--- src/rtl/jtframe_prog_pkg.sv ---
// rtl/jtframe_prog_pkg.sv - shared types and constants for the ROM-download staging path
package jtframe_prog_pkg;

   localparam logic [1:0] MASK_LO  = 2'b10;
   localparam logic [1:0] MASK_HI  = 2'b01;
   localparam logic [1:0] MASK_OFF = 2'b11;

   typedef struct packed {
      logic [1:0]  bank;
      logic [21:0] addr;
      logic [1:0]  mask;
      logic [7:0]  data;
   } prog_entry_t;

   typedef enum logic [1:0] {
      IDLE,
      WRITE,
      GAP
   } prog_state_t;

endpackage

--- src/rtl/jtframe_prog_fifo.sv ---
// rtl/jtframe_prog_fifo.sv - synchronous FIFO of prog_entry_t, push on full is legal with a pop
module jtframe_prog_fifo
   import jtframe_prog_pkg::*;
#(
   parameter int AW = 3
)(
   input  logic        clk_rom,
   input  logic        rst_n,
   input  logic        push,
   input  logic        pop,
   input  prog_entry_t din,
   output prog_entry_t dout,
   output logic        full,
   output logic        empty
);

   prog_entry_t   mem [2**AW];
   logic [AW:0]   wr_ptr, rd_ptr;
   logic          do_push, do_pop;

   assign empty   = wr_ptr == rd_ptr;
   assign full    = (wr_ptr[AW] != rd_ptr[AW]) && (wr_ptr[AW-1:0] == rd_ptr[AW-1:0]);
   assign do_pop  = pop && !empty;
   // On full, the slot being overwritten is the head that the reader is retiring
   assign do_push = push && (!full || do_pop);
   assign dout    = mem[rd_ptr[AW-1:0]];

   always_ff @(posedge clk_rom) begin
      if (do_push) mem[wr_ptr[AW-1:0]] <= din;
   end

   always_ff @(posedge clk_rom) begin
      if (!rst_n) begin
         wr_ptr <= '0;
         rd_ptr <= '0;
      end else begin
         if (do_push) wr_ptr <= wr_ptr + (AW+1)'(1);
         if (do_pop)  rd_ptr <= rd_ptr + (AW+1)'(1);
      end
   end

endmodule

--- src/rtl/jtframe_prog_pack.sv ---
// rtl/jtframe_prog_pack.sv - ioctl byte stream to SDRAM prog_* writes; JTFRAME_PROG_SUM_EN adds prog_sum
module jtframe_prog_pack
   import jtframe_prog_pkg::*;
#(
   parameter int          HEADER    = 0,
   parameter logic [24:0] BA1_START = 25'h10_0000,
   parameter logic [24:0] BA2_START = 25'h20_0000,
   parameter logic [24:0] BA3_START = 25'h30_0000,
   parameter int          SWAB      = 0,
   parameter int          FIFO_AW   = 3
)(
   input  logic        clk_rom,
   input  logic        rst_n,
   input  logic        downloading,
   input  logic [24:0] ioctl_addr,
   input  logic [7:0]  ioctl_data,
   input  logic        ioctl_wr,
   output logic [21:0] prog_addr,
   output logic [7:0]  prog_data,
   output logic [1:0]  prog_mask,
   output logic [1:0]  prog_bank,
   output logic        prog_we,
   input  logic        prog_rdy,
   output logic        dwnld_busy,
   output logic        dropped
`ifdef JTFRAME_PROG_SUM_EN
   ,
   output logic [15:0] prog_sum
`endif
);

   localparam logic [24:0] HDR    = HEADER[24:0];
   localparam logic        SWAB_B = SWAB != 0;

   prog_state_t state;
   prog_entry_t fifo_din, fifo_dout, out_q;
   logic        fifo_full, fifo_empty, push, pop;
   logic        dl_q, dl_rise, hdr_skip, wr_ok, ovf, drop_now;
   logic [24:0] a, base, off;
   logic [1:0]  bank;

   always_comb begin
      {hdr_skip, a} = {1'b0, ioctl_addr} - {1'b0, HDR};
      if (a >= BA3_START) begin
         bank = 2'd3;
         base = BA3_START;
      end else if (a >= BA2_START) begin
         bank = 2'd2;
         base = BA2_START;
      end else if (a >= BA1_START) begin
         bank = 2'd1;
         base = BA1_START;
      end else begin
         bank = 2'd0;
         base = '0;
      end
      off           = a - base;
      ovf           = |off[24:23];
      fifo_din.bank = bank;
      fifo_din.addr = off[22:1];
      fifo_din.mask = (off[0] ^ SWAB_B) ? MASK_HI : MASK_LO;
      fifo_din.data = ioctl_data;
   end

   assign dl_rise  = downloading && !dl_q;
   assign wr_ok    = ioctl_wr && downloading && !hdr_skip;
   assign pop      = (state == WRITE) && prog_we && prog_rdy;
   assign push     = wr_ok && !ovf && (!fifo_full || pop);
   assign drop_now = wr_ok && (ovf || (fifo_full && !pop));

   assign {prog_bank, prog_addr, prog_mask, prog_data} = out_q;

   jtframe_prog_fifo #(.AW(FIFO_AW)) u_fifo (
      .clk_rom (clk_rom),
      .rst_n   (rst_n),
      .push    (push),
      .pop     (pop),
      .din     (fifo_din),
      .dout    (fifo_dout),
      .full    (fifo_full),
      .empty   (fifo_empty)
   );

   // Entering from IDLE spends one WRITE cycle loading the head; GAP reloads directly
   always_ff @(posedge clk_rom) begin
      if (!rst_n) begin
         state   <= IDLE;
         prog_we <= 1'b0;
         out_q   <= '{bank: 2'd0, addr: 22'd0, mask: MASK_OFF, data: 8'd0};
      end else begin
         case (state)
            IDLE: begin
               if (!fifo_empty) state <= WRITE;
            end
            WRITE: begin
               if (!prog_we) begin
                  out_q   <= fifo_dout;
                  prog_we <= 1'b1;
               end else if (prog_rdy) begin
                  prog_we <= 1'b0;
                  state   <= GAP;
               end
            end
            GAP: begin
               if (!fifo_empty) begin
                  out_q   <= fifo_dout;
                  prog_we <= 1'b1;
                  state   <= WRITE;
               end else begin
                  state   <= IDLE;
               end
            end
            default: begin
               state   <= IDLE;
               prog_we <= 1'b0;
            end
         endcase
      end
   end

   always_ff @(posedge clk_rom) begin
      if (!rst_n) begin
         dl_q       <= 1'b0;
         dwnld_busy <= 1'b0;
         dropped    <= 1'b0;
      end else begin
         dl_q       <= downloading;
         dwnld_busy <= downloading || !fifo_empty || (state != IDLE);
         if (dl_rise)       dropped <= drop_now;
         else if (drop_now) dropped <= 1'b1;
      end
   end

`ifdef JTFRAME_PROG_SUM_EN
   always_ff @(posedge clk_rom) begin
      if (!rst_n)       prog_sum <= 16'd0;
      else if (dl_rise) prog_sum <= pop ? {8'd0, out_q.data} : 16'd0;
      else if (pop)     prog_sum <= prog_sum + {8'd0, out_q.data};
   end
`endif

endmodule

--- config.mk ---
export PLATFORM = asap7
export DESIGN_NAME = jtframe_prog_pack
export DESIGN_NICKNAME = d
export VERILOG_FILES = /design/src/rtl/jtframe_prog_pkg.sv /design/src/rtl/jtframe_prog_fifo.sv /design/src/rtl/jtframe_prog_pack.sv
export SDC_FILE = /design/constraint.sdc
export NUM_CORES = 1
export LEC_CHECK = 0
export BUFFER_PORTS_ARGS = -buffer_cell BUFx2_ASAP7_75t_R
export CAP_MARGIN = 15
export CORE_UTILIZATION = 55
export CORNER = TC
export CTS_CLUSTER_SIZE = 10
export DETAILED_ROUTE_END_ITERATION = 16
export GPL_TIMING_DRIVEN = 0
export PLACE_DENSITY = 0.77
export SLEW_MARGIN = 20
export SYNTH_ARGS = -nofsm -noshare
export SYNTH_HDL_FRONTEND = slang
export SYNTH_SLANG_ARGS = --single-unit
--- constraint.sdc ---
# times in ps, capacitances in fF
create_clock -name clk_rom -period 550 [get_ports clk_rom]
set_input_delay 27.5 -clock clk_rom [delete_from_list [all_inputs] [get_ports clk_rom]]
set_output_delay 27.5 -clock clk_rom [all_outputs]
set_load 3 [all_outputs]
==> results of run 1 <==
==> through the flow <==
step                      area, µm²  worst slack (ps)  utilization (%)
after global routing            242               140             61.7
final                           242               144             61.7
after global placement          228               158             58.1
after floorplan                 218               223                -
after CTS                       242               155             61.7
after detailed placement        228               154             58.1
==> flip-flops by register name (all words and copies together) (netlist names), named ones only <==
| name | count |
|---|---|
| dropped | 1 |
| prog_bank | 2 |
| prog_we | 1 |
| dl_q | 1 |
| u_fifo.rd_ptr | 4 |
| prog_addr | 22 |
| prog_mask | 2 |
| state | 2 |
| dwnld_busy | 1 |
| prog_data | 8 |
| u_fifo.wr_ptr | 4 |
| u_fifo.mem | 272 |
==> critical path, cell delays in order (launching register included) <==
cell and delay [ps]:
DFFHQNx1 49, BUFx3 30, XNOR2x2 32, AND4x1 39, AOI221x1 67, NAND2x1 82
BUFx2 55, AO21x1 28
==> where the power goes <==
group / internal (mW) / switching, mW / leakage, nW
Clock: 0.266 / 0.237 / 10.4
Sequential: 0.774 / 0.0292 / 71.4
Combinational: 0.118 / 0.104 / 157
==> placed cells by master (no fill, tap or decap), drive strengths merged <==
cell type,instances
AND2,12
AO33,10
OAI21,6
OA211,63
XNOR2,7
AOI221,1
AND3,236
NOR3,2
AND5,4
OA21,156
AO32,1
AO21,265
OR3,61
BUF,352
OR4,7
NOR2,10
AOI21,48
INV,280
NAND2,170
XOR2,4
OR2,1
DFFHQN,323
AO221,1
AND4,3
==> how the worst max path moves through the flow <==
stage	end	slack (ps)	depth (start not counted)
2_1_floorplan	u_fifo.mem[3][10]	223	8
3_3_place_gp	u_fifo.mem[7][27]	158	7
3_5_place_dp	u_fifo.mem[7][26]	154	7
4_1_cts	u_fifo.mem[2][15]	155	9
5_1_grt	u_fifo.mem[2][15]	140	9
6_report	u_fifo.mem[7][22]	144	7
==> cell families (layout without fill, tap and decap cells) <==
group           count (synthesis)  after routing  share of synthesized area, %
buf+inv                       425            632                          10.5
compound gates                551            551                          25.0
simple gates                  506            506                          20.5
xor+xnor                       11             11                         0.808
flops                         323            323                          43.1
==> final cells by class <==
type | instances | area share, %
repair buffers | 150 | 4.53
well taps | 146 | 1.76
flip-flops and latches | 323 | 39.0
multi-input cells | 1068 | 41.9
clock buffers | 57 | 3.32
inverters | 280 | 5.07
plain buffers | 145 | 4.41
==> routing by layer <==
metal,track usage [%],vias up
M1,-,6400
M2,31.6,9104
M3,28.4,1357
M4,4.50,129
M5,2.10,2
M6,0,0
M7,0,-
==> results.py, run 1 <==
metrics = {
    "clock_network": {
        "hold_buffers": 79,
        "cts_buffer_depth": 3,
        "post_cts_resize_count": 0,
        "tritoncts_num_sinks": 323,
        "clkTransAtPathRegs_ps": 15,
        "cts.htree.levels": 2,
        "cts-buffers-inserted": 39,
        "tritoncts_clock_tree": "built",
        "cts-root-buf": "BUFx4",
        "cts_post_setup_buffers_inserted": 0,
        "clk_latency_ps": 102,
    },
    "die": {
        "floorplan.initialDensity_pct": 55.7,
        "die_width_um": 21.9,
        "die_height_um": 21.9,
        "ios": 75,
        "dieArea_um2": 481,
        "rows": 73,
        "core_area_um2": 392,
    },
    "logic_synthesis": {
        "synth_top_area_share_pct": 43.1,
        "ys_seq_elements": 323,
        "synth_area_um2": 218,
        "synth.net_count": 1854,
        "most_common_cell_in_the_netlist": "DFFHQNx1",
        "post-synth-top-area-cell": "DFFHQNx1",
        "fraction_of_the_yosys_area_taken_by_sequential_cells_pct": 43.1,
        "fraction_of_registers_with_async_set_reset_pct": 0,
        "synth_top_flop_cell": "DFFHQNx1",
        "ys_warn_count": 1,
        "yosys.cell_types.count": 26,
        "post_synth.cell_area_avg_um2": 0.120,
        "post_synth_inst_count": 1816,
        "synth_commonest_cells": "323 x DFFHQNx1, 280 x INVx1, 265 x AO21x1",
        "synth.area.top_cells": "DFFHQNx1 43%, AO21x1 11%, AND3x1 9.5%",
    },
    "final_layout": {
        "sequential_cell_area_um2": 94.2,
        "design.final.nets": 2045,
        "final_instance_count_excl_fillers": 2169,
        "multi_input_area_um2": 101,
        "syn_to_final_growth_pct": 10.6,
        "insertedDiodeCount": 0,
        "post_route_cells_drive_above_1_share_pct": 30.0,
        "layout.filler_cells": 2085,
    },
    "hold_path": {
        "worst_hold_startpoint": "downloading",
        "hold_class": "input pin to register",
        "worst_hold_path.endpoint": "dwnld_busy",
        "whs_path_depth": 4,
    },
    "detailed_routing": {
        "routed-via-count": 16992,
        "routedLengthm2_mm": 1.94,
        "postRouteWirelength_mm": 5.58,
        "routedWlPerCell_um": 2.57,
        "detailroute.wirelength.m4_um": 834,
        "vias_per_cell": 7.83,
        "drt_iter0_markers": 401,
        "drt.antenna.violating_nets": 0,
        "routed-wl-m3_mm": 2.70,
        "drc": 0,
        "dr.pass1.iters": 4,
    },
    "sta": {
        "fin_crit_ps": 406,
        "grt_setup_unrepaired": "no",
        "hold_violations": 0,
        "clock-skew-final_ps": 8.66,
        "post-route-period-util_pct": 73.8,
        "whs_ps": 4.15,
        "max_clock_freq_ghz": 2.46,
        "report.final.setup_viol": 0,
        "slew_violations": 0,
        "max_slew_margin_pct": 59.4,
        "worst-slew-pin-transition_ps": 130,
        "sum_of_negative_setup_slack_ps": 0,
    },
    "placement": {
        "place.gp.congestion": 0.609,
        "dp_hpwl_mm": 3.90,
        "count_of_input_and_output_buffers": 71,
        "place.detailed.instances": 2033,
    },
    "setup_path": {
        "cp-end-kind": "register",
        "crit_start": "u_fifo.wr_ptr[1]",
        "worst-r2r-cell-count": 7,
        "cp_data_required_time_ps": 634,
        "crit_path_max_fanout": 10,
        "launch_point_of_the_worst_reg_to_reg_path": "u_fifo.wr_ptr[1]",
        "critPathLaunchType": "register",
        "r2r_slack_ps": 144,
        "critPathArrivalTime_ps": 490,
        "worstSetupPathType": "register to register",
        "r2r_end": "u_fifo.mem[7][22]",
    },
    "pwr": {
        "power_per_unit_of_standard_cell_area_nw_per_um2": 6330,
        "leakage_dissipation_nw": 239,
        "total_power_mw": 1.53,
        "ir_worst_vdd_mv": 1.99,
    },
    "global_route": {
        "grt_start_max_net_pins": 11,
        "grt_first_pass_wirelength_mm": 8.24,
        "grt_pass1_vias": 15378,
        "grt.total_usage_pct": 13.7,
        "total_gr_overflow": 0,
    },
    "outcome": {
        "outcome": "finished, final reports clean",
    },
    "job": {
        "max-cap-violations": 0,
    },
}
(Power assumes the default switching activity.)
==> run 2: changes to the inputs <==
Clock period 550 ps to 375 ps, I/O delays scaled along.
==> results.py, run 2 (synthesis results as in run 1) <==
metrics = {
    "outcome": {
        "outcome": "finished, final reports clean",
    },
    "die": {
        "dieArea_um2": 481,
        "core_area_um2": 392,
        "ios": 75,
        "die_width_um": 21.9,
        "die_height_um": 21.9,
        "floorplan.initialDensity_pct": 55.7,
        "rows": 73,
    },
    "global_route": {
        "grt.m2_usage_pct": 31.1,
        "total_gr_overflow": 0,
        "gr-max-usage-layer": "M2",
        "grt_start_max_net_pins": 11,
        "grt_pass1_vias": 15621,
        "grt_util_m3_pct": 28.7,
        "grt.total_usage_pct": 13.7,
        "grt_first_pass_wirelength_mm": 8.27,
        "grtUsagem4_pct": 4.52,
    },
    "sta": {
        "clock-skew-final_ps": 8.26,
        "worst-slew-pin-transition_ps": 92.9,
        "report.final.setup_viol": 0,
        "grt_setup_unrepaired": "no",
        "hold_violations": 0,
        "fin_crit_ps": 366,
        "max_clock_freq_ghz": 2.73,
        "whs_ps": 5.19,
        "max_slew_margin_pct": 71.0,
        "setup_slack_ps": 8.95,
        "slew_violations": 0,
        "post-route-period-util_pct": 97.6,
    },
    "detailed_routing": {
        "dr.pass1.iters": 4,
        "drt_iter0_markers": 429,
        "routedWlPerCell_um": 2.51,
        "drc": 0,
        "routed-via-count": 17215,
        "vias_per_cell": 7.74,
        "postRouteWirelength_mm": 5.58,
        "drt.antenna.violating_nets": 0,
    },
    "final_layout": {
        "largest_register_ffs": 272,
        "design.final.nets": 2101,
        "insertedDiodeCount": 0,
        "multi_input_area_um2": 101,
        "post_route_cells_drive_above_1_share_pct": 32.0,
        "syn_to_final_growth_pct": 12.6,
        "sequential_cell_area_um2": 94.2,
        "final_instance_count_excl_fillers": 2225,
        "layout.cells.most_common_list": "357 x BUFx2, 323 x DFFHQNx1, 280 x INVx1",
        "layout.cells.most_common": "BUFx2",
        "layout.filler_cells": 2049,
    },
    "setup_path": {
        "r2r_end": "u_fifo.mem[2][15]",
        "worst-r2r-cell-count": 10,
        "critPathLaunchType": "register",
        "crit_start": "u_fifo.wr_ptr[1]",
        "critPathArrivalTime_ps": 452,
        "cp-end-kind": "register",
        "launch_point_of_the_worst_reg_to_reg_path": "u_fifo.wr_ptr[1]",
        "worstSetupPathType": "register to register",
        "r2r_slack_ps": 9,
        "critical_path.endpoint": "u_fifo.mem[2][15]",
        "crit_path_max_fanout": 10,
        "cp_data_required_time_ps": 461,
    },
    "pwr": {
        "ir_worst_vdd_mv": 2.93,
        "power_per_unit_of_standard_cell_area_nw_per_um2": 9140,
        "leakage_dissipation_nw": 246,
        "total_power_mw": 2.25,
    },
    "clock_network": {
        "cts_buffer_depth": 3,
        "clk_latency_ps": 102,
        "cts.htree.levels": 2,
        "clkTransAtPathRegs_ps": 15,
        "tritoncts_clock_tree": "built",
        "cts-root-buf": "BUFx4",
        "tritoncts_num_sinks": 323,
        "cts-buffers-inserted": 39,
    },
    "placement": {
        "place.detailed.instances": 2033,
        "dp_slack_ps": -20.9,
        "place.gp.congestion": 0.609,
        "count_of_input_and_output_buffers": 71,
        "dp_hpwl_mm": 3.90,
    },
    "job": {
        "max-cap-violations": 0,
    },
    "hold_path": {
        "hold_class": "input pin to register",
        "whs_path_depth": 5,
    },
}
run 2: changes by cell type in the layout (fill, tap and decap cells not counted), sizes merged:
cell / delta
BUF: +56
run 2: worst min-delay path by stage:
stage	start	end	slack, ps
floorplan	ioctl_addr[6]	u_fifo.mem[2][15]	30
global placement	ioctl_addr[0]	u_fifo.mem[5][9]	51
detailed placement	ioctl_addr[0]	u_fifo.mem[6][9]	51
CTS	ioctl_addr[20]	u_fifo.mem[6][32]	0.9
global route	ioctl_addr[20]	u_fifo.mem[6][32]	1
finish	ioctl_addr[20]	u_fifo.mem[6][32]	5
run 2: layer usage:
layer	wire, µm	up-vias	part of all wire [%]
M6	0	0	0
M1	-	6512	-
M7	0	-	0
M2	1910	9184	34
M5	111	0	2.0
M3	2730	1378	49
M4	836	141	15
run 2: timing repair:
action                                 4_1_cts  5_1_grt
resized for setup                            2        1
hold buffers                               130        1
setup buffers                                4        0
endpoints found under the hold margin      298        1
pin swaps                                    2        0
setup endpoints to repair                  138        1
run 2: layout make-up:
class | instances | share of cell area [%]
Clock buffer | 57 | 3.26
Inverter | 280 | 4.98
Buffer | 145 | 4.34
Multi-Input combinational cell | 1068 | 41.2
Tap cell | 146 | 1.73
Sequential cell | 323 | 38.3
Timing Repair Buffer | 206 | 6.18
run 2: critical path, stage by stage (launching register included):
cell      delay (ps)
DFFHQNx1          49
BUFx3             30
XNOR2x2           32
AND4x1            39
AOI221x1          27
BUFx6f            28
BUFx3             33
NAND2x2           26
BUFx4f            36
OA21x2            27
BUFx2             17
run 2: power by group:
| part | internal [mW] | switching [mW] |
|---|---|---|
| Clock | 0.391 | 0.348 |
| Sequential | 1.14 | 0.0429 |
| Combinational | 0.178 | 0.153 |
| Total | 1.70 | 0.544 |
run 2: per-stage QoR:
stage / utilization (%) / area, µm² / setup TNS [ps]
3_3_place_gp: 58.1 / 228 / -575
5_1_grt: 62.8 / 246 / 0
3_5_place_dp: 58.1 / 228 / -1140
4_1_cts: 62.8 / 246 / 0
6_report: 62.8 / 246 / 0
2_1_floorplan: - / 218 / 0
